`src/rtl/alu_exec_unit.sv`:
```
// alu_exec_unit: registered, handshaked ALU. Logic/arithmetic ops finish in
// one cycle; SLL/SRL/SRA walk one bit per cycle through an accumulator.
// Result and Zero are held in DONE until the consumer takes them.
module alu_exec_unit #(
   parameter int WIDTH = 32,
   parameter int SHW   = 5
) (
   input  logic             clk,
   input  logic             rst_n,
   input  logic             InValid,
   output logic             InReady,
   input  logic [3:0]       ALUCtrl,
   input  logic [WIDTH-1:0] OpA,
   input  logic [WIDTH-1:0] OpB,
   output logic             OutValid,
   input  logic             OutReady,
   output logic [WIDTH-1:0] Result,
   output logic             Zero,
   output logic             IllegalOp
);

   typedef enum logic [1:0] {IDLE, SHIFT, DONE} state_t;
   typedef enum logic [1:0] {SH_LEFT, SH_RIGHT_LOG, SH_RIGHT_ARITH} shift_kind_t;

   localparam logic [3:0] OP_AND = 4'b0000;
   localparam logic [3:0] OP_OR  = 4'b0001;
   localparam logic [3:0] OP_ADD = 4'b0010;
   localparam logic [3:0] OP_SLL = 4'b0011;
   localparam logic [3:0] OP_SRL = 4'b0100;
   localparam logic [3:0] OP_SRA = 4'b0101;
   localparam logic [3:0] OP_SUB = 4'b0110;
   localparam logic [3:0] OP_SLT = 4'b0111;
   localparam logic [3:0] OP_NOR = 4'b1100;

   localparam logic [SHW-1:0] CNT_ONE = SHW'(1);

   state_t           state_q, state_d;
   shift_kind_t      kind_q, new_kind;
   logic [WIDTH-1:0] acc_q, acc_next;
   logic [SHW-1:0]   cnt_q;
   logic [SHW-1:0]   shamt;
   logic [WIDTH-1:0] alu_res;
   logic             alu_illegal;
   logic             is_shift;
   logic             slt_bit;
   logic             accept;
   logic             go_shift;

   assign shamt    = OpB[SHW-1:0];
   assign slt_bit  = $signed(OpA) < $signed(OpB);
   assign InReady  = (state_q == IDLE) || ((state_q == DONE) && OutReady);
   assign accept   = InValid && InReady;
   assign go_shift = is_shift && (shamt != '0);
   assign OutValid = (state_q == DONE);

   // Decode the op code into a single-cycle result or a shift request.
   always_comb begin
      // NOTE: every output of a combinational block gets a default first, so no
      // path through the case leaves it unassigned and infers a latch.
      alu_res     = '0;
      alu_illegal = 1'b0;
      is_shift    = 1'b0;
      new_kind    = SH_LEFT;
      case (ALUCtrl)
         OP_AND: alu_res = OpA & OpB;
         OP_OR:  alu_res = OpA | OpB;
         OP_ADD: alu_res = OpA + OpB;
         OP_SUB: alu_res = OpA - OpB;
         OP_SLT: alu_res = {{(WIDTH-1){1'b0}}, slt_bit};
         OP_NOR: alu_res = ~(OpA | OpB);
         OP_SLL: begin is_shift = 1'b1; new_kind = SH_LEFT;        alu_res = OpA; end
         OP_SRL: begin is_shift = 1'b1; new_kind = SH_RIGHT_LOG;   alu_res = OpA; end
         OP_SRA: begin is_shift = 1'b1; new_kind = SH_RIGHT_ARITH; alu_res = OpA; end
         default: alu_illegal = 1'b1;
      endcase
   end

   // One-bit step of the accumulator in the direction captured at accept.
   always_comb begin
      acc_next = acc_q;
      case (kind_q)
         SH_LEFT:        acc_next = {acc_q[WIDTH-2:0], 1'b0};
         SH_RIGHT_LOG:   acc_next = {1'b0, acc_q[WIDTH-1:1]};
         SH_RIGHT_ARITH: acc_next = {acc_q[WIDTH-1], acc_q[WIDTH-1:1]};
         default:        acc_next = acc_q;
      endcase
   end

   // Next state: accept from IDLE/DONE, count down in SHIFT, drain DONE to IDLE.
   always_comb begin
      state_d = state_q;
      case (state_q)
         IDLE, DONE: begin
            if (accept)                           state_d = go_shift ? SHIFT : DONE;
            else if ((state_q == DONE) && OutReady) state_d = IDLE;
         end
         SHIFT:   if (cnt_q == CNT_ONE) state_d = DONE;
         default: state_d = IDLE;
      endcase
   end

   // State register.
   always_ff @(posedge clk or negedge rst_n) begin
      if (!rst_n) state_q <= IDLE;
      // NOTE: clocked state uses non-blocking assignment so every register sees
      // the pre-edge values of its neighbours, independent of statement order.
      else        state_q <= state_d;
   end

   // Datapath: load results on accept, step the shifter, publish on completion.
   always_ff @(posedge clk or negedge rst_n) begin
      if (!rst_n) begin
         // NOTE: the accumulator and counter are reset as well, so a shift cut
         // off by reset cannot leak any partial value into a later operation.
         acc_q     <= '0;
         cnt_q     <= '0;
         kind_q    <= SH_LEFT;
         Result    <= '0;
         Zero      <= 1'b0;
         IllegalOp <= 1'b0;
      end else if (accept) begin
         if (go_shift) begin
            acc_q  <= OpA;
            cnt_q  <= shamt;
            kind_q <= new_kind;
         end else begin
            Result    <= alu_res;
            Zero      <= (alu_res == '0);
            IllegalOp <= alu_illegal;
         end
      end else if (state_q == SHIFT) begin
         acc_q <= acc_next;
         cnt_q <= cnt_q - CNT_ONE;
         if (cnt_q == CNT_ONE) begin
            Result    <= acc_next;
            Zero      <= (acc_next == '0);
            IllegalOp <= 1'b0;
         end
      end
   end

endmodule
```
`config.mk`:
```
export PLATFORM = asap7
export DESIGN_NAME = alu_exec_unit
export DESIGN_NICKNAME = d
export VERILOG_FILES = /design/src/rtl/alu_exec_unit.sv
export SDC_FILE = /design/constraint.sdc
export NUM_CORES = 1
export LEC_CHECK = 0
export BUFFER_PORTS_ARGS = -buffer_cell BUFx2_ASAP7_75t_R
export CAP_MARGIN = 20
export CORE_ASPECT_RATIO = 2
export CORE_MARGIN = 2
export CORE_UTILIZATION = 60
export CORNER = TC
export DETAILED_ROUTE_END_ITERATION = 16
export GPL_ROUTABILITY_DRIVEN = 0
export PLACE_DENSITY = 0.82
export SYNTH_ARGS = -nofsm -noshare
export SYNTH_HDL_FRONTEND = slang
export SYNTH_SLANG_ARGS = --single-unit
```
`constraint.sdc`:
```
# times in ps, capacitances in fF
create_clock -name clk -period 900 [get_ports clk]
set_input_delay 180 -clock clk [delete_from_list [all_inputs] [get_ports clk]]
set_output_delay 180 -clock clk [all_outputs]
set_load 1 [all_outputs]
```
`asap7_excerpts/config.mk`:
```
# Excerpt of asap7/config.mk
# The design's config.mk overrides what is set with ?=.
export DONT_USE_CELLS          = *x1p*_ASAP7* *xp*_ASAP7*
export DONT_USE_CELLS          += SDF* ICG*
export IO_PLACER_H             ?= M4
export IO_PLACER_V             ?= M5
export MIN_ROUTING_LAYER       ?= M2
export MIN_CLK_ROUTING_LAYER   ?= M4
export MAX_ROUTING_LAYER       ?= M7
```
`asap7_excerpts/tech.lef`:
```
# Excerpt of asap7/lef/asap7_tech_1x_201209.lef
LAYER M1
  TYPE ROUTING ;
  DIRECTION VERTICAL ;
  PITCH 0.036 ;
  WIDTH 0.018 ;
END M1
LAYER M2
  TYPE ROUTING ;
  DIRECTION HORIZONTAL ;
  WIDTH 0.018 ;
  PITCH 0.045 0.036 ;
END M2
LAYER M3
  TYPE ROUTING ;
  DIRECTION VERTICAL ;
  PITCH 0.036 ;
  WIDTH 0.018 ;
END M3
LAYER M4
  TYPE ROUTING ;
  DIRECTION HORIZONTAL ;
  PITCH 0.048 ;
  WIDTH 0.024 ;
END M4
LAYER M5
  TYPE ROUTING ;
  DIRECTION VERTICAL ;
  PITCH 0.048 ;
  WIDTH 0.024 ;
END M5
LAYER M6
  TYPE ROUTING ;
  DIRECTION HORIZONTAL ;
  PITCH 0.064 ;
  WIDTH 0.032 ;
END M6
LAYER M7
  TYPE ROUTING ;
  DIRECTION VERTICAL ;
  PITCH 0.064 ;
  WIDTH 0.032 ;
  TYPE ROUTING ;
  DIRECTION VERTICAL ;
END M7
# Excerpt of asap7/lef/asap7sc7p5t_28_R_1x_220121a.lef
SITE asap7sc7p5t
  CLASS CORE ;
  SIZE 0.054 BY 0.270 ;
END asap7sc7p5t
```
`asap7_excerpts/setRC.tcl`:
```
# Excerpt of asap7/setRC.tcl
# Resistance in kohm and capacitance in fF, per um of wire. Final timing uses extracted values instead.
set_layer_rc -layer M2 -resistance 4.62311E-02 -capacitance 1.84542E-01
set_layer_rc -layer M3 -resistance 3.63251E-02 -capacitance 1.53955E-01
set_layer_rc -layer M4 -resistance 2.03083E-02 -capacitance 1.89434E-01
set_layer_rc -layer M5 -resistance 1.93005E-02 -capacitance 1.71593E-01
set_layer_rc -layer M6 -resistance 1.18619E-02 -capacitance 1.76146E-01
set_layer_rc -layer M7 -resistance 1.25311E-02 -capacitance 1.47030E-01
set_wire_rc -signal -resistance 3.23151E-02 -capacitance 1.73323E-01
set_wire_rc -clock -resistance 5.13971E-02 -capacitance 1.44549E-01
```
`asap7_excerpts/cells.lib`:
```
/* Excerpt of the cell library that the flow read, with its values unchanged. Cells: for some kinds
   of gate, the type with the most instances after synthesis of the first run. It also covers part
   of the worst setup path after synthesis of the first run. Some of that path's arcs have their
   delay table, with only the index points near the path's slews and loads. Where several tables fit
   an arc's edges, the slowest sets its delay; tables that set no delay on this path are left out.
   Units and nominal conditions, the same in each file, are given once. Everything else is left out.
   */
/* asap7/lib/NLDM/asap7sc7p5t_AO_RVT_TT_nldm_211120.lib.gz */
library (asap7sc7p5t_AO_RVT_TT_nldm_211120) {
  delay_model : table_lookup;
  capacitive_load_unit (1,ff);
  leakage_power_unit : "1pW";
  time_unit : "1ps";
  voltage_unit : "1V";
  nom_temperature : 25;
  nom_voltage : 0.7;
  operating_conditions (PVT_0P7V_25C) {
    process : 1;
    temperature : 25;
    voltage : 0.7;
  }
  lu_table_template (delay_template_7x7_x1) {
    variable_1 : input_net_transition;
    variable_2 : total_output_net_capacitance;
  }
  cell (AO21x1_ASAP7_75t_R) {
    area : 0.08748;
    leakage_power () {
      value : 121.333;
    }
    pin (Y) {
      direction : output;
      function : "(A1 * A2) + (B)";
      max_capacitance : 46.08;
    }
    pin (A1) {
      direction : input;
      capacitance : 0.556025;
    }
    pin (A2) {
      direction : input;
      capacitance : 0.57002;
    }
    pin (B) {
      direction : input;
      capacitance : 0.570737;
    }
  }
  cell (AO22x1_ASAP7_75t_R) {
    area : 0.13122;
    pin (Y) {
      direction : output;
      function : "(A1 * A2) + (B1 * B2)";
      max_capacitance : 46.08;
      timing () {
        related_pin : "A1";
        timing_sense : positive_unate;
        timing_type : combinational;
        when : "(A2 * !B1 * B2)";
        cell_rise (delay_template_7x7_x1) {
          index_1 ("20, 40, 80, 160");
          index_2 ("0.72, 1.44, 2.88, 5.76");
          values ( \
            "24.7992, 28.4197, 34.7649, 46.5083", \
            "28.8589, 32.519, 38.9193, 50.6946", \
            "34.9586, 38.7347, 45.2406, 57.0939", \
            "43.4531, 47.4515, 54.1065, 66.0626" \
          );
        }
      }
    }
    pin (A1) {
      direction : input;
      capacitance : 0.373286;
    }
    pin (A2) {
      direction : input;
      capacitance : 0.408576;
    }
    pin (B1) {
      direction : input;
      capacitance : 0.396932;
    }
    pin (B2) {
      direction : input;
      capacitance : 0.423442;
    }
  }
}
/* asap7/lib/NLDM/asap7sc7p5t_INVBUF_RVT_TT_nldm_220122.lib.gz */
library (asap7sc7p5t_INVBUF_RVT_TT_nldm_211120) {
  lu_table_template (delay_template_7x7_x1) {
    variable_1 : input_net_transition;
    variable_2 : total_output_net_capacitance;
  }
  cell (BUFx4f_ASAP7_75t_R) {
    area : 0.11664;
    pin (Y) {
      direction : output;
      function : "A";
      max_capacitance : 184.32;
      timing () {
        related_pin : "A";
        timing_sense : positive_unate;
        timing_type : combinational;
        cell_rise (delay_template_7x7_x1) {
          index_1 ("5, 10, 20");
          index_2 ("2.88, 5.76");
          values ( \
            "16.4517, 19.7201", \
            "18.1406, 21.4667", \
            "21.4466, 24.7324" \
          );
        }
      }
    }
    pin (A) {
      direction : input;
      capacitance : 1.00419;
    }
  }
  cell (INVx1_ASAP7_75t_R) {
    area : 0.04374;
    leakage_power () {
      value : 51.1588;
    }
    pin (Y) {
      direction : output;
      function : "!A";
      max_capacitance : 46.08;
    }
    pin (A) {
      direction : input;
      capacitance : 0.619928;
    }
  }
}
/* asap7/lib/NLDM/asap7sc7p5t_OA_RVT_TT_nldm_211120.lib.gz */
library (asap7sc7p5t_OA_RVT_TT_nldm_211120) {
  lu_table_template (delay_template_7x7_x1) {
    variable_1 : input_net_transition;
    variable_2 : total_output_net_capacitance;
  }
  cell (OA211x2_ASAP7_75t_R) {
    area : 0.11664;
    pin (Y) {
      direction : output;
      function : "(A1 * B * C) + (A2 * B * C)";
      max_capacitance : 92.16;
      timing () {
        related_pin : "B";
        timing_sense : positive_unate;
        timing_type : combinational;
        when : "(A1 * A2 * C)";
        cell_fall (delay_template_7x7_x1) {
          index_1 ("10, 20, 40");
          index_2 ("1.44, 2.88");
          values ( \
            "36.8354, 40.8781", \
            "40.1358, 44.159", \
            "47.7278, 51.6978" \
          );
        }
      }
    }
    pin (A1) {
      direction : input;
      capacitance : 0.488092;
    }
    pin (A2) {
      direction : input;
      capacitance : 0.516908;
    }
    pin (B) {
      direction : input;
      capacitance : 0.393812;
    }
    pin (C) {
      direction : input;
      capacitance : 0.404454;
    }
  }
}
/* asap7/lib/NLDM/asap7sc7p5t_SIMPLE_RVT_TT_nldm_211120.lib.gz */
library (asap7sc7p5t_SIMPLE_RVT_TT_nldm_211120) {
  lu_table_template (delay_template_7x7_x1) {
    variable_1 : input_net_transition;
    variable_2 : total_output_net_capacitance;
  }
  cell (AND2x2_ASAP7_75t_R) {
    area : 0.08748;
    leakage_power () {
      value : 149.786;
    }
    pin (Y) {
      direction : output;
      function : "(A * B)";
      max_capacitance : 92.16;
    }
    pin (A) {
      direction : input;
      capacitance : 0.483326;
    }
    pin (B) {
      direction : input;
      capacitance : 0.526322;
    }
  }
  cell (FAx1_ASAP7_75t_R) {
    area : 0.20412;
    pin (CON) {
      direction : output;
      function : "(!A * !B) + (!A * !CI) + (!B * !CI)";
      max_capacitance : 46.08;
      timing () {
        related_pin : "CI";
        timing_sense : negative_unate;
        timing_type : combinational;
        when : "(!A * B)";
        cell_rise (delay_template_7x7_x1) {
          index_1 ("5, 10, 20");
          index_2 ("0.72, 1.44");
          values ( \
            "18.5292, 24.3588", \
            "20.0723, 25.8776", \
            "23.0903, 28.9828" \
          );
        }
      }
    }
    pin (SN) {
      direction : output;
      function : "(A * B * !CI) + (A * !B * CI) + (!A * B * CI) + (!A * !B * !CI)";
      max_capacitance : 46.08;
    }
    pin (A) {
      direction : input;
      capacitance : 1.82696;
    }
    pin (B) {
      direction : input;
      capacitance : 1.99671;
    }
    pin (CI) {
      direction : input;
      capacitance : 1.49446;
    }
  }
  cell (NAND3x1_ASAP7_75t_R) {
    area : 0.16038;
    pin (Y) {
      direction : output;
      function : "(!A) + (!B) + (!C)";
      max_capacitance : 46.08;
      timing () {
        related_pin : "C";
        timing_sense : negative_unate;
        timing_type : combinational;
        cell_fall (delay_template_7x7_x1) {
          index_1 ("20, 40");
          index_2 ("0.72, 1.44, 2.88");
          values ( \
            "11.9263, 14.1592, 18.3681", \
            "14.2507, 16.7711, 21.4005" \
          );
        }
      }
    }
    pin (A) {
      direction : input;
      capacitance : 1.29358;
    }
    pin (B) {
      direction : input;
      capacitance : 1.26033;
    }
    pin (C) {
      direction : input;
      capacitance : 1.208;
    }
  }
  cell (OR5x1_ASAP7_75t_R) {
    area : 0.11664;
    pin (Y) {
      direction : output;
      function : "(A) + (B) + (C) + (D) + (E)";
      max_capacitance : 46.08;
      timing () {
        related_pin : "E";
        timing_sense : positive_unate;
        timing_type : combinational;
        cell_fall (delay_template_7x7_x1) {
          index_1 ("5, 10, 20, 40");
          index_2 ("0.72, 1.44");
          values ( \
            "45.4282, 49.9858", \
            "46.5301, 51.051", \
            "48.4148, 52.9409", \
            "51.6454, 56.1852" \
          );
        }
      }
    }
    pin (A) {
      direction : input;
      capacitance : 0.516661;
    }
    pin (B) {
      direction : input;
      capacitance : 0.469667;
    }
    pin (C) {
      direction : input;
      capacitance : 0.468006;
    }
    pin (D) {
      direction : input;
      capacitance : 0.468636;
    }
    pin (E) {
      direction : input;
      capacitance : 0.505944;
    }
  }
}
```
# Use of the excerpt's cells after synthesis of the first run
# synth_cells_by_type
cell	count	area_um2
AO21x1	251	21.957
AND2x2	138	12.072
INVx1	124	5.424
OA211x2	64	7.465
AO22x1	38	4.986
OR5x1	11	1.283
BUFx4f	5	0.583
NAND3x1	4	0.642
FAx1	3	0.612
other types (39)	854	114.978
total	1492	170.003

# Slew, load and delay along the worst setup path after synthesis of the first run
# No wires, ideal clock.
# synth_launch
kind	input to register
input_arrival_ps	180.0
# synth_arcs
cell	pins	edges	in_slew_ps	output_load_fF	arc_delay_ps	t_out_ps
BUFx4f	A -> Y	rise -> rise	0.0	4.86	17.0	197.0
INVx1	A -> Y	rise -> fall	14.8	2.03	13.7	210.6
OA211x2	B -> Y	fall -> fall	16.8	1.76	40.0	250.6
AOI211x1	A2 -> Y	fall -> rise	16.7	3.68	33.3	283.9
AO22x1	A1 -> Y	rise -> rise	55.9	1.66	36.0	319.9
AOI22x1	B2 -> Y	rise -> fall	21.2	2.87	20.9	340.9
AO21x1	A1 -> Y	fall -> fall	28.2	1.99	31.8	372.6
OA21x2	A1 -> Y	fall -> fall	18.3	2.13	28.9	401.5
MAJx2	C -> Y	fall -> fall	13.7	0.96	28.6	430.1
MAJx2	C -> Y	fall -> fall	10.8	1.49	29.1	459.2
FAx1	CI -> CON	fall -> rise	12.6	0.62	20.0	479.2
INVx1	A -> Y	rise -> fall	33.2	0.49	10.9	490.1
AND5x1	E -> Y	fall -> fall	11.5	0.96	26.2	516.3
AOI211x1	C -> Y	fall -> rise	10.9	1.78	20.0	536.3
NAND3x1	C -> Y	rise -> fall	32.6	0.57	12.9	549.2
OR4x1	D -> Y	fall -> fall	14.6	0.57	37.7	586.9
OR4x1	D -> Y	fall -> fall	13.0	0.57	37.4	624.2
OR4x1	D -> Y	fall -> fall	13.0	0.51	37.0	661.3
OR5x1	E -> Y	fall -> fall	12.5	0.59	46.2	707.5
OR4x1	A -> Y	fall -> fall	15.2	0.47	32.3	739.8
OR5x1	B -> Y	fall -> fall	12.3	0.98	43.4	783.2
AOI22x1	B1 -> Y	fall -> rise	18.1	0.56	15.5	798.7
# synth_capture
arrival_ps	798.7
required_time_ps	871.5
setup_slack_ps	72.8

==> flow_summary.json, run 1 <==
{
  "cts_hold_buf": 0,
  "dieArea_sq_um": 442,
  "hold_violations": 0,
  "ctsHtreeMaxLevel": 3,
  "switchingPower_uw": 318,
  "dp_hpwl_um": 3910,
  "fin_crit_ps": 803,
  "setup-violations-final": 0,
  "dp.cells": 1745,
  "synth_area_per_cell_sq_um": 0.114,
  "critPathKind": "input port to register",
  "routed_wl_um": 4850,
  "powerDensity_mw_per_mm2": 4060,
  "wire_per_inst_um": 2.76,
  "num_antenna_cells": 0,
  "drv_slew": 0,
  "worstPathMaxFanout": 8,
  "cts_sinks": 75,
  "startpoint_type": "input port",
  "rrSetupSlack_ps": 391,
  "seqPwrFrac_pct": 27.9,
  "register_area_sq_um": 28.4,
  "ys_warn_count": 1,
  "synth_top_area_share_pct": 16.7,
  "r2r-start": "state_q[0]$_DFFE_PN0P_",
  "placed_area_sq_um": 178,
  "clk_latency_ps": 57,
  "n_fill_cell": 1618,
  "synthCells": 1492,
  "viasPerCell": 8.62,
  "ys_seq_elements": 75,
  "vdd_drop_max_v": 0.00134,
  "critPathArrivalTime_ps": 836,
  "grt_max_degree": 68,
  "holdPathStages": 1,
  "die_h_um": 27.8,
  "min_path_type": "register to register",
  "cts.repair.resized": 0,
  "core_sq_um": 278,
  "ys_async_sr_fraction_pct": 100,
  "min_from": "Result[21]$_DFFE_PN0P_",
  "yosysSeqAreaShare_pct": 16.7,
  "power.total_uw": 733,
  "synthTopCellsByArea": "DFFASRHQNx1 17%, AO21x1 13%, AND2x2 7.1%, AOI21x1 4.7%, OA211x2 4.4%",
  "synth_common_cells": "251 x AO21x1, 138 x AND2x2, 124 x INVx1, 97 x BUFx2, 75 x DFFASRHQNx1",
  "ctsLongestPathBuffers": 2,
  "internal_power_uw": 415,
  "overflow": 0,
  "swShare_pct": 43.3,
  "grt_pass1_vias": 13500,
  "layout.nets": 1657,
  "critPathCaptureType": "register",
  "num_rows": 87,
  "clock_power_share_pct": 10.8,
  "leakagePower_uw": 0.126,
  "final_antenna_net_count": 0,
  "comb_power_share_pct": 61.3,
  "tightestPinTransition_ps": 225,
  "rsz0062_at_grt": "false",
  "synth_area_sq_um": 170,
  "fmaxAchievable_ghz": 1.25,
  "synth_most_common_cell": "AO21x1",
  "required_ps": 933,
  "start_util_pct": 61.2,
  "timing.final.ws_setup_ps": 97.2,
  "grt_util_all_layers_pct": 12.8,
  "period_share_pct": 89.2,
  "dieWidth_um": 15.9,
  "slew_headroom_pct": 29.6,
  "status": "finished, final reports clean",
  "root_buffer": "BUFx8",
  "numCtsBuffers": 9,
  "reg2regPathDepth": 12,
  "setup_tns_ps": 0,
  "drt_iter0_markers": 442,
  "fin_area_sq_um": 180,
  "drc": 0,
  "dr.pass1.iters": 6,
  "drv_cap": 0,
  "portBuffers": 107,
  "dp_worst_setup_slack_ps": 45.7,
  "post-synth-top-area-cell": "DFFASRHQNx1",
  "clkSlewWorstSetupHoldPaths_ps": 17,
  "synthToLayoutAreaGrowth_pct": 6.12,
  "num_io_pins": 108,
  "multi_input_area_sq_um": 126,
  "min_to": "Result[21]$_DFFE_PN0P_",
  "stdcell_count": 1761,
  "ys.flop_type": "DFFASRHQNx1",
  "cts_setup_buffers": 0,
  "cts_tree": "built",
  "vias": 15200,
  "finClkSkew_ps": 4.51,
  "drive_gt1_share_pct": 35.1,
  "rr_endpoint": "Zero$_DFFE_PN0P_",
  "ys_types": 48,
  "grt_first_pass_wirelength_um": 7180
}
[cell families (layout without fill, tap and decap cells)]
family | Yosys count | after routing | synth area share, %
and+or+nand+nor | 443 | 443 | 23.7
xor gates and xnor gates | 61 | 61 | 5.83
buffers and inverters | 247 | 268 | 8.91
other | 1 | 75 | 0.0257
DFF | 75 | 75 | 16.7
AOI/OAI and AO/OA | 624 | 624 | 41.5
adders and majority gates | 41 | 41 | 3.29
[placed cells by master, fill, tap and decap left out, drive strengths merged]
| master | synthesis | final |
|---|---|---|
| TIEHI | 1 | 75 |
| OR3 | 25 | 25 |
| OAI22 | 1 | 1 |
| OR2 | 41 | 41 |
| AND2 | 138 | 138 |
| AO22 | 38 | 38 |
| MAJ | 38 | 38 |
| OA211 | 64 | 64 |
| AO21 | 252 | 252 |
| AND3 | 54 | 54 |
| NAND3 | 4 | 4 |
| OA33 | 2 | 2 |
| OAI21 | 21 | 21 |
| INV | 126 | 132 |
| OA22 | 6 | 6 |
| OA21 | 51 | 51 |
| NOR3 | 1 | 1 |
| AOI211 | 19 | 19 |
| BUF | 121 | 136 |
| OA221 | 2 | 2 |
| XOR2 | 27 | 27 |
| XNOR2 | 34 | 34 |
| AO31 | 7 | 7 |
| AOI221 | 10 | 10 |
| FA | 3 | 3 |
| OR4 | 23 | 23 |
| AO221 | 32 | 32 |
| AOI22 | 9 | 9 |
| AO32 | 34 | 34 |
| AO211 | 6 | 6 |
| NOR2 | 72 | 72 |
| NAND2 | 49 | 49 |
| AND5 | 4 | 4 |
| AND4 | 21 | 21 |
| OA222 | 2 | 2 |
| AOI21 | 68 | 68 |
| DFFASRHQN | 75 | 75 |
| OR5 | 11 | 11 |
[stage by stage]
step | util, % | hold WS [ps]
after detailed placement | 64.1 | 57.6
after floorplan | - | 54.8
after CTS | 64.9 | 57.1
after global routing | 64.9 | 59.4
final | 64.9 | 56.9
after global placement | 64.1 | 56.5
[sequential cells by signal, indices dropped and copies added, names as in the netlist]
signal	count
cnt_q	5
kind_q	2
acc_q	32
state_q	2
IllegalOp	1
Result	32
Zero	1
[power groups by stage]
stage                     Clock (uW)  Sequential (uW)  Combinational [uW]
after floorplan                    0              198                 374
after global placement             0              205                 441
after detailed placement           0              205                 446
after CTS                       79.5              204                 447
after global routing            82.3              206                 467
final                           79.2              204                 450
[worst max path at each step]
stage / cells past startpoint / end / start
finish: 22 / Zero$_DFFE_PN0P_ / OpA[1]
global route: 22 / Zero$_DFFE_PN0P_ / OpA[1]
global placement: 22 / Zero$_DFFE_PN0P_ / OpB[6]
floorplan: 22 / Zero$_DFFE_PN0P_ / OpA[0]
detailed placement: 22 / Zero$_DFFE_PN0P_ / OpA[1]
CTS: 22 / Zero$_DFFE_PN0P_ / OpA[1]
[per-layer routing]
| metal | wire length, um | track usage (%) | vias up | share of wire (%) |
|---|---|---|---|---|
| M6 | 5 | 0.0143 | 11 | 0.10 |
| M3 | 2700 | 30.5 | 1201 | 56 |
| M2 | 1300 | 22.9 | 8232 | 27 |
| M7 | 27 | 0.633 | - | 0.56 |
| M4 | 560 | 2.85 | 203 | 12 |
| M1 | - | - | 5512 | - |
| M5 | 263 | 4.69 | 17 | 5.4 |
[area by class of cell]
| type | count | share of cell area [%] |
|---|---|---|
| Clock buffer | 10 | 0.970 |
| Clock inverter | 6 | 0.267 |
| Inverter | 126 | 3.07 |
| Multi-Input combinational cell | 1169 | 70.1 |
| Sequential cell | 75 | 15.8 |
| Tap cell | 174 | 2.81 |
| Tie cell | 75 | 1.82 |
| Timing Repair Buffer | 126 | 5.24 |
[worst max-delay path: stages]
cell      delay [ps]
BUFx2             28
INVx2             19
OA211x2           43
AOI211x1          21
AO22x1            33
AOI22x1           24
AO21x1            35
OA21x2            30
MAJx2             29
MAJx2             30
FAx1              22
INVx1             12
AND5x1            27
AOI211x1          22
NAND3x1           15
OR4x1             39
OR4x1             38
OR4x1             43
OR5x1             48
OR4x1             33
OR5x1             44
AOI22x1           16
Note: power is estimated with default switching activity, not from simulation.
==> inputs of run 2 (changes only) <==
==> config.mk (replaced) <==
export PLATFORM = asap7
export DESIGN_NAME = alu_exec_unit
export DESIGN_NICKNAME = d
export VERILOG_FILES = /design/src/rtl/alu_exec_unit.sv
export SDC_FILE = /design/constraint.sdc
export NUM_CORES = 1
export LEC_CHECK = 0
export CAP_MARGIN = 20
export CORE_ASPECT_RATIO = 2
export CORE_MARGIN = 2
export CORE_UTILIZATION = 60
export CORNER = TC
export DETAILED_ROUTE_END_ITERATION = 16
export DONT_BUFFER_PORTS = 1
export GPL_ROUTABILITY_DRIVEN = 0
export PLACE_DENSITY = 0.78
export SYNTH_ARGS = -nofsm -noshare
export SYNTH_HDL_FRONTEND = slang
export SYNTH_SLANG_ARGS = --single-unit
==> flow_summary.json, run 2 (synthesized netlist as in run 1, its figures left out) <==
{
  "hold_violations": 0,
  "status": "finished, final reports clean",
  "routed_wl_um": 5000,
  "startpoint_type": "input port",
  "overflow": 0,
  "powerDensity_mw_per_mm2": 4060,
  "tightestPinTransition_ps": 223,
  "timing.final.ws_setup_ps": 107,
  "num_rows": 87,
  "mostFrequentLayoutCell": "AO21x1",
  "num_io_pins": 108,
  "cts_tree": "built",
  "cts_sinks": 75,
  "slew_headroom_pct": 30.4,
  "path_common_cell": "OR4x1",
  "rsz0062_at_grt": "false",
  "fin_hold_ws_ps": 56.5,
  "grt_max_degree": 76,
  "required_ps": 929,
  "dp_worst_setup_slack_ps": 63.5,
  "finClkSkew_ps": 3.71,
  "grt_util_all_layers_pct": 13.3,
  "final_antenna_net_count": 0,
  "drt_iter0_markers": 480,
  "path_delay_family": "simple AND/OR/NAND/NOR gates",
  "cts_setup_buffers": 0,
  "synthToLayoutAreaGrowth_pct": 1.41,
  "reg_top3": "Result x32, acc_q x32, cnt_q x5",
  "fmaxAchievable_ghz": 1.26,
  "m2Wirelength_um": 1270,
  "root_buffer": "BUFx8",
  "viasPerCell": 9.08,
  "cp_slowest_stage_delay_ps": 48,
  "critPathKind": "input port to register",
  "layout.nets": 1543,
  "drv_cap": 0,
  "vias": 14900,
  "rrSetupSlack_ps": 385,
  "critPathArrivalTime_ps": 822,
  "worstPathMaxFanout": 7,
  "dieArea_sq_um": 442,
  "dieWidth_um": 15.9,
  "critPathSlowestCell": "OR5x1",
  "clkSlewWorstSetupHoldPaths_ps": 15,
  "grt_first_pass_wirelength_um": 7310,
  "ctsLongestPathBuffers": 2,
  "fin_crit_ps": 793,
  "cp_num_buf_inv": 2,
  "grt_pass1_vias": 13100,
  "setup-violations-final": 0,
  "numCtsBuffers": 9,
  "period_share_pct": 88.1,
  "vdd_drop_max_v": 0.00128,
  "setup_tns_ps": 0,
  "routed.top_layer": "M7",
  "final_cell_mix": "250 x AO21x1, 138 x AND2x2, 124 x INVx1, 75 x DFFASRHQNx1, 75 x TIEHIx1",
  "dp_hpwl_um": 4010,
  "min_path_type": "register to register",
  "core_sq_um": 278,
  "ctsHtreeMaxLevel": 3,
  "cts.repair.resized": 0,
  "num_antenna_cells": 0,
  "critPathCaptureType": "register",
  "portBuffers": 0,
  "leakagePower_uw": 0.119,
  "route.m4.wl_um": 640,
  "drive_gt1_share_pct": 30.0,
  "wl_m3_um": 2750,
  "cts_hold_buf": 0,
  "drc": 0,
  "clk_latency_ps": 56,
  "start_util_pct": 61.2,
  "die_h_um": 27.8,
  "drv_slew": 0,
  "dr.pass1.iters": 5,
  "cp_cell_sequence": "INVx1 > OA211x2 > AOI211x1 > AO22x1 > AOI22x1 > AO21x1 > OA21x2 > MAJx2 > MAJx2 > FAx1 > INVx1 > AND5x1 > AOI211x1 > NAND3x1 > OR4x1 > OR4x1 > OR4x1 > OR5x1 > OR4x1 > OR5x1 > AOI22x1",
  "wire_per_inst_um": 3.04
}
[run 2: cell types whose count changed in the layout (fill, tap and decap cells not counted)]
cell	previous run	this run
BUFx10	0	4
BUFx2	107	0
BUFx3	19	10
INVx3	3	2
INVx4	3	1
[run 2: final cells by class]
cell class	instances	area, sq um
clock buffers	12	2.16
repair buffers	12	1.28
flip-flops and latches	75	28.4
well taps	174	5.07
tie cells	75	3.28
multi-input cells	1169	126
inverters	126	5.54
clock inverters	3	0.233
fillers	1694	105
[run 2: metal layers]
layer	vias to the layer above	GRT usage, %
M7	-	0.0507
M6	2	0
M5	2	5.55
M4	209	4.55
M3	1304	31.2
M2	8141	22.4
M1	5284	-
[run 2: metrics by stage]
| step | util [%] | total power (uW) | instances | cell area (sq um) |
|---|---|---|---|---|
| after CTS | 62.1 | 696 | 1646 | 172 |
| after global placement | 61.1 | 607 | 1630 | 170 |
| after detailed placement | 61.2 | 612 | 1631 | 170 |
| final | 62.1 | 700 | 1646 | 172 |
| after global routing | 62.1 | 722 | 1646 | 172 |
| after floorplan | - | 571 | 1566 | 173 |
[run 2: final timing paths]
kind,start,endpoint,cells past startpoint
worst min-delay path,Result[21]$_DFFE_PN0P_,Result[21]$_DFFE_PN0P_,1
worst max-delay path,OpA[0],Zero$_DFFE_PN0P_,21
min in group asynchronous,rst_n,Result[30]$_DFFE_PN0P_,0
max in group asynchronous,rst_n,acc_q[5]$_DFFE_PN0P_,0
worst max register to register,state_q[0]$_DFFE_PN0P_,Zero$_DFFE_PN0P_,12
worst min register to register,Result[21]$_DFFE_PN0P_,Result[21]$_DFFE_PN0P_,1
[run 2: power breakdown]
group	switching, uW	leakage (uW)	internal, uW
registers	42.0	0.0129	162
logic	218	0.103	193
clock network	36.9	0.00326	48.3
total	297	0.119	403
==> inputs of run 3 (changes only) <==
--- a/config.mk
+++ b/config.mk
@@ -8,12 +8,10 @@
 export CAP_MARGIN = 20
 export CORE_ASPECT_RATIO = 2
 export CORE_MARGIN = 2
-export CORE_UTILIZATION = 60
+export CORE_UTILIZATION = 25
 export CORNER = TC
 export DETAILED_ROUTE_END_ITERATION = 16
 export DONT_BUFFER_PORTS = 1
-export GPL_ROUTABILITY_DRIVEN = 0
-export PLACE_DENSITY = 0.78
 export SYNTH_ARGS = -nofsm -noshare
 export SYNTH_HDL_FRONTEND = slang
 export SYNTH_SLANG_ARGS = --single-unit
==> flow_summary.json, run 3 (synthesized netlist as in run 1, its figures left out) <==
{
  "cts.repair.resized": 0,
  "mostFrequentLayoutCell": "AO21x1",
  "drv_cap": 0,
  "die_h_um": 40.9,
  "dieArea_sq_um": 917,
  "period_share_pct": 87.3,
  "power.total_uw": 746,
  "path_common_cell": "OR4x1",
  "overflow": 0,
  "portBuffers": 0,
  "critPathKind": "input port to register",
  "cts_setup_buffers": 0,
  "start_util_pct": 25.4,
  "num_antenna_cells": 0,
  "wl_m3_um": 3310,
  "critPathSlowestCell": "OR5x1",
  "vdd_drop_max_v": 0.00113,
  "status": "finished, final reports clean",
  "dieWidth_um": 22.4,
  "grt_util_all_layers_pct": 7.50,
  "path_delay_family": "simple AND/OR/NAND/NOR gates",
  "grt_first_pass_wirelength_um": 8330,
  "drv_slew": 0,
  "finClkSkew_ps": 4.77,
  "utilization_pct": 26.4,
  "m2Wirelength_um": 1650,
  "vias": 14900,
  "cts_hold_buf": 0,
  "hold_violations": 0,
  "final_cell_mix": "250 x AO21x1, 138 x AND2x2, 124 x INVx1, 75 x DFFASRHQNx1, 75 x TIEHIx1",
  "layout.nets": 1545,
  "setup_tns_ps": 0,
  "rsz0062_at_grt": "false",
  "powerDensity_mw_per_mm2": 4220,
  "core_sq_um": 669,
  "cp.depth": 21,
  "cp_num_buf_inv": 1,
  "drc": 0,
  "fin_hold_ws_ps": 56.0,
  "synthToLayoutAreaGrowth_pct": 3.87,
  "routed_wl_um": 5970,
  "required_ps": 933,
  "reg2regPathDepth": 12,
  "setup-violations-final": 0,
  "viasPerCell": 8.52,
  "ctsLongestPathBuffers": 2,
  "wire_per_inst_um": 3.42,
  "numCtsBuffers": 9,
  "cp_cell_sequence": "XNOR2x2 > AND2x2 > AND2x2 > AND2x2 > AOI22x1 > AO21x1 > OA21x2 > MAJx2 > MAJx2 > FAx1 > INVx1 > AND5x1 > AOI211x1 > NAND3x1 > OR4x1 > OR4x1 > OR4x1 > OR5x1 > OR4x1 > OR5x1 > AOI22x1",
  "critPathCaptureType": "register",
  "startpoint_type": "input port",
  "critPathArrivalTime_ps": 818,
  "cts_tree": "built",
  "drive_gt1_share_pct": 30.2,
  "fmaxAchievable_ghz": 1.27,
  "reg_top3": "Result x32, acc_q x32, cnt_q x5",
  "place.gp.congestion": 0.635,
  "fin_crit_ps": 786,
  "clkSlewWorstSetupHoldPaths_ps": 11,
  "slew_headroom_pct": 31.6,
  "root_buffer": "BUFx8",
  "dp_hpwl_um": 4880,
  "clk_latency_ps": 64,
  "tightestPinTransition_ps": 219,
  "holdPathStages": 1,
  "cts_sinks": 75,
  "n_fill_cell": 3087,
  "final_antenna_net_count": 0,
  "num_rows": 135,
  "cp_slowest_stage_delay_ps": 49,
  "leakagePower_uw": 0.121,
  "drt_iter0_markers": 411,
  "num_io_pins": 108,
  "grt_pass1_vias": 13200,
  "ctsHtreeMaxLevel": 3,
  "route.m4.wl_um": 557,
  "min_path_type": "register to register",
  "worstPathMaxFanout": 7,
  "grt_max_degree": 76,
  "dr.pass1.iters": 5
}
==> run 3: cell count changes in the layout (fill, tap and decap cells not counted) <==
cell and delta:
BUFx10 -3, BUFx16f +8, BUFx3 +2, BUFx6f +2, BUFx8 -9, CKINVDCx5p33 +1, INVx5 +1, INVx6 +1
==> run 3: worst paths after layout <==
path / slack (ps) / startpoint / to
setup / recovery: 114 / OpB[11] / Zero$_DFFE_PN0P_
hold / removal: 56 / Result[21]$_DFFE_PN0P_ / Result[21]$_DFFE_PN0P_
setup reg to reg: 373 / state_q[0]$_DFFE_PN0P_ / Zero$_DFFE_PN0P_
hold reg to reg: 56 / Result[21]$_DFFE_PN0P_ / Result[21]$_DFFE_PN0P_
max in group asynchronous: 750 / rst_n / acc_q[23]$_DFFE_PN0P_
min in group asynchronous: 93 / rst_n / Result[9]$_DFFE_PN0P_
==> run 3: report_power, final <==
part	internal (uW)	switching, uW	total (uW)
Combinational	193	227	419
Clock	72.6	49.9	123
Sequential	162	41.6	204
==> run 3: worst reg2reg max path, stage by stage, from the launching register on <==
cell	delay (ps)
DFFASRHQNx1	70
OA21x2	57
NAND2x1	26
OR4x1	39
AOI211x1	25
NAND3x1	14
OR4x1	40
OR4x1	40
OR4x1	44
OR5x1	50
OR4x1	34
OR5x1	44
AOI22x1	17
==> run 3: layout make-up <==
| cell class | instances | area [sq um] | area share, % |
|---|---|---|---|
| clock buffers | 10 | 2.95 | 1.67 |
| multi-input cells | 1169 | 126 | 71.6 |
| clock inverters | 6 | 0.773 | 0.438 |
| inverters | 126 | 5.54 | 3.14 |
| well taps | 270 | 7.87 | 4.46 |
| flip-flops and latches | 75 | 28.4 | 16.1 |
| repair buffers | 14 | 1.34 | 0.760 |
| tie cells | 75 | 3.28 | 1.86 |
==> run 3: per-layer routing <==
metal	track usage, %	vias up	share of wire [%]
M7	0.0482	-	0.067
M6	0	2	0
M5	3.75	2	7.4
M4	2.26	223	9.3
M3	17.9	1057	55
M2	12.1	8303	28
M1	-	5289	-
==> run 3: metrics by stage <==
stage	cells	cell area [sq um]	setup slack, ps
global placement	1728	173	65.3
floorplan	1566	173	72.8
global route	1745	177	105
CTS	1745	177	121
finish	1745	177	114
detailed placement	1729	173	64.7
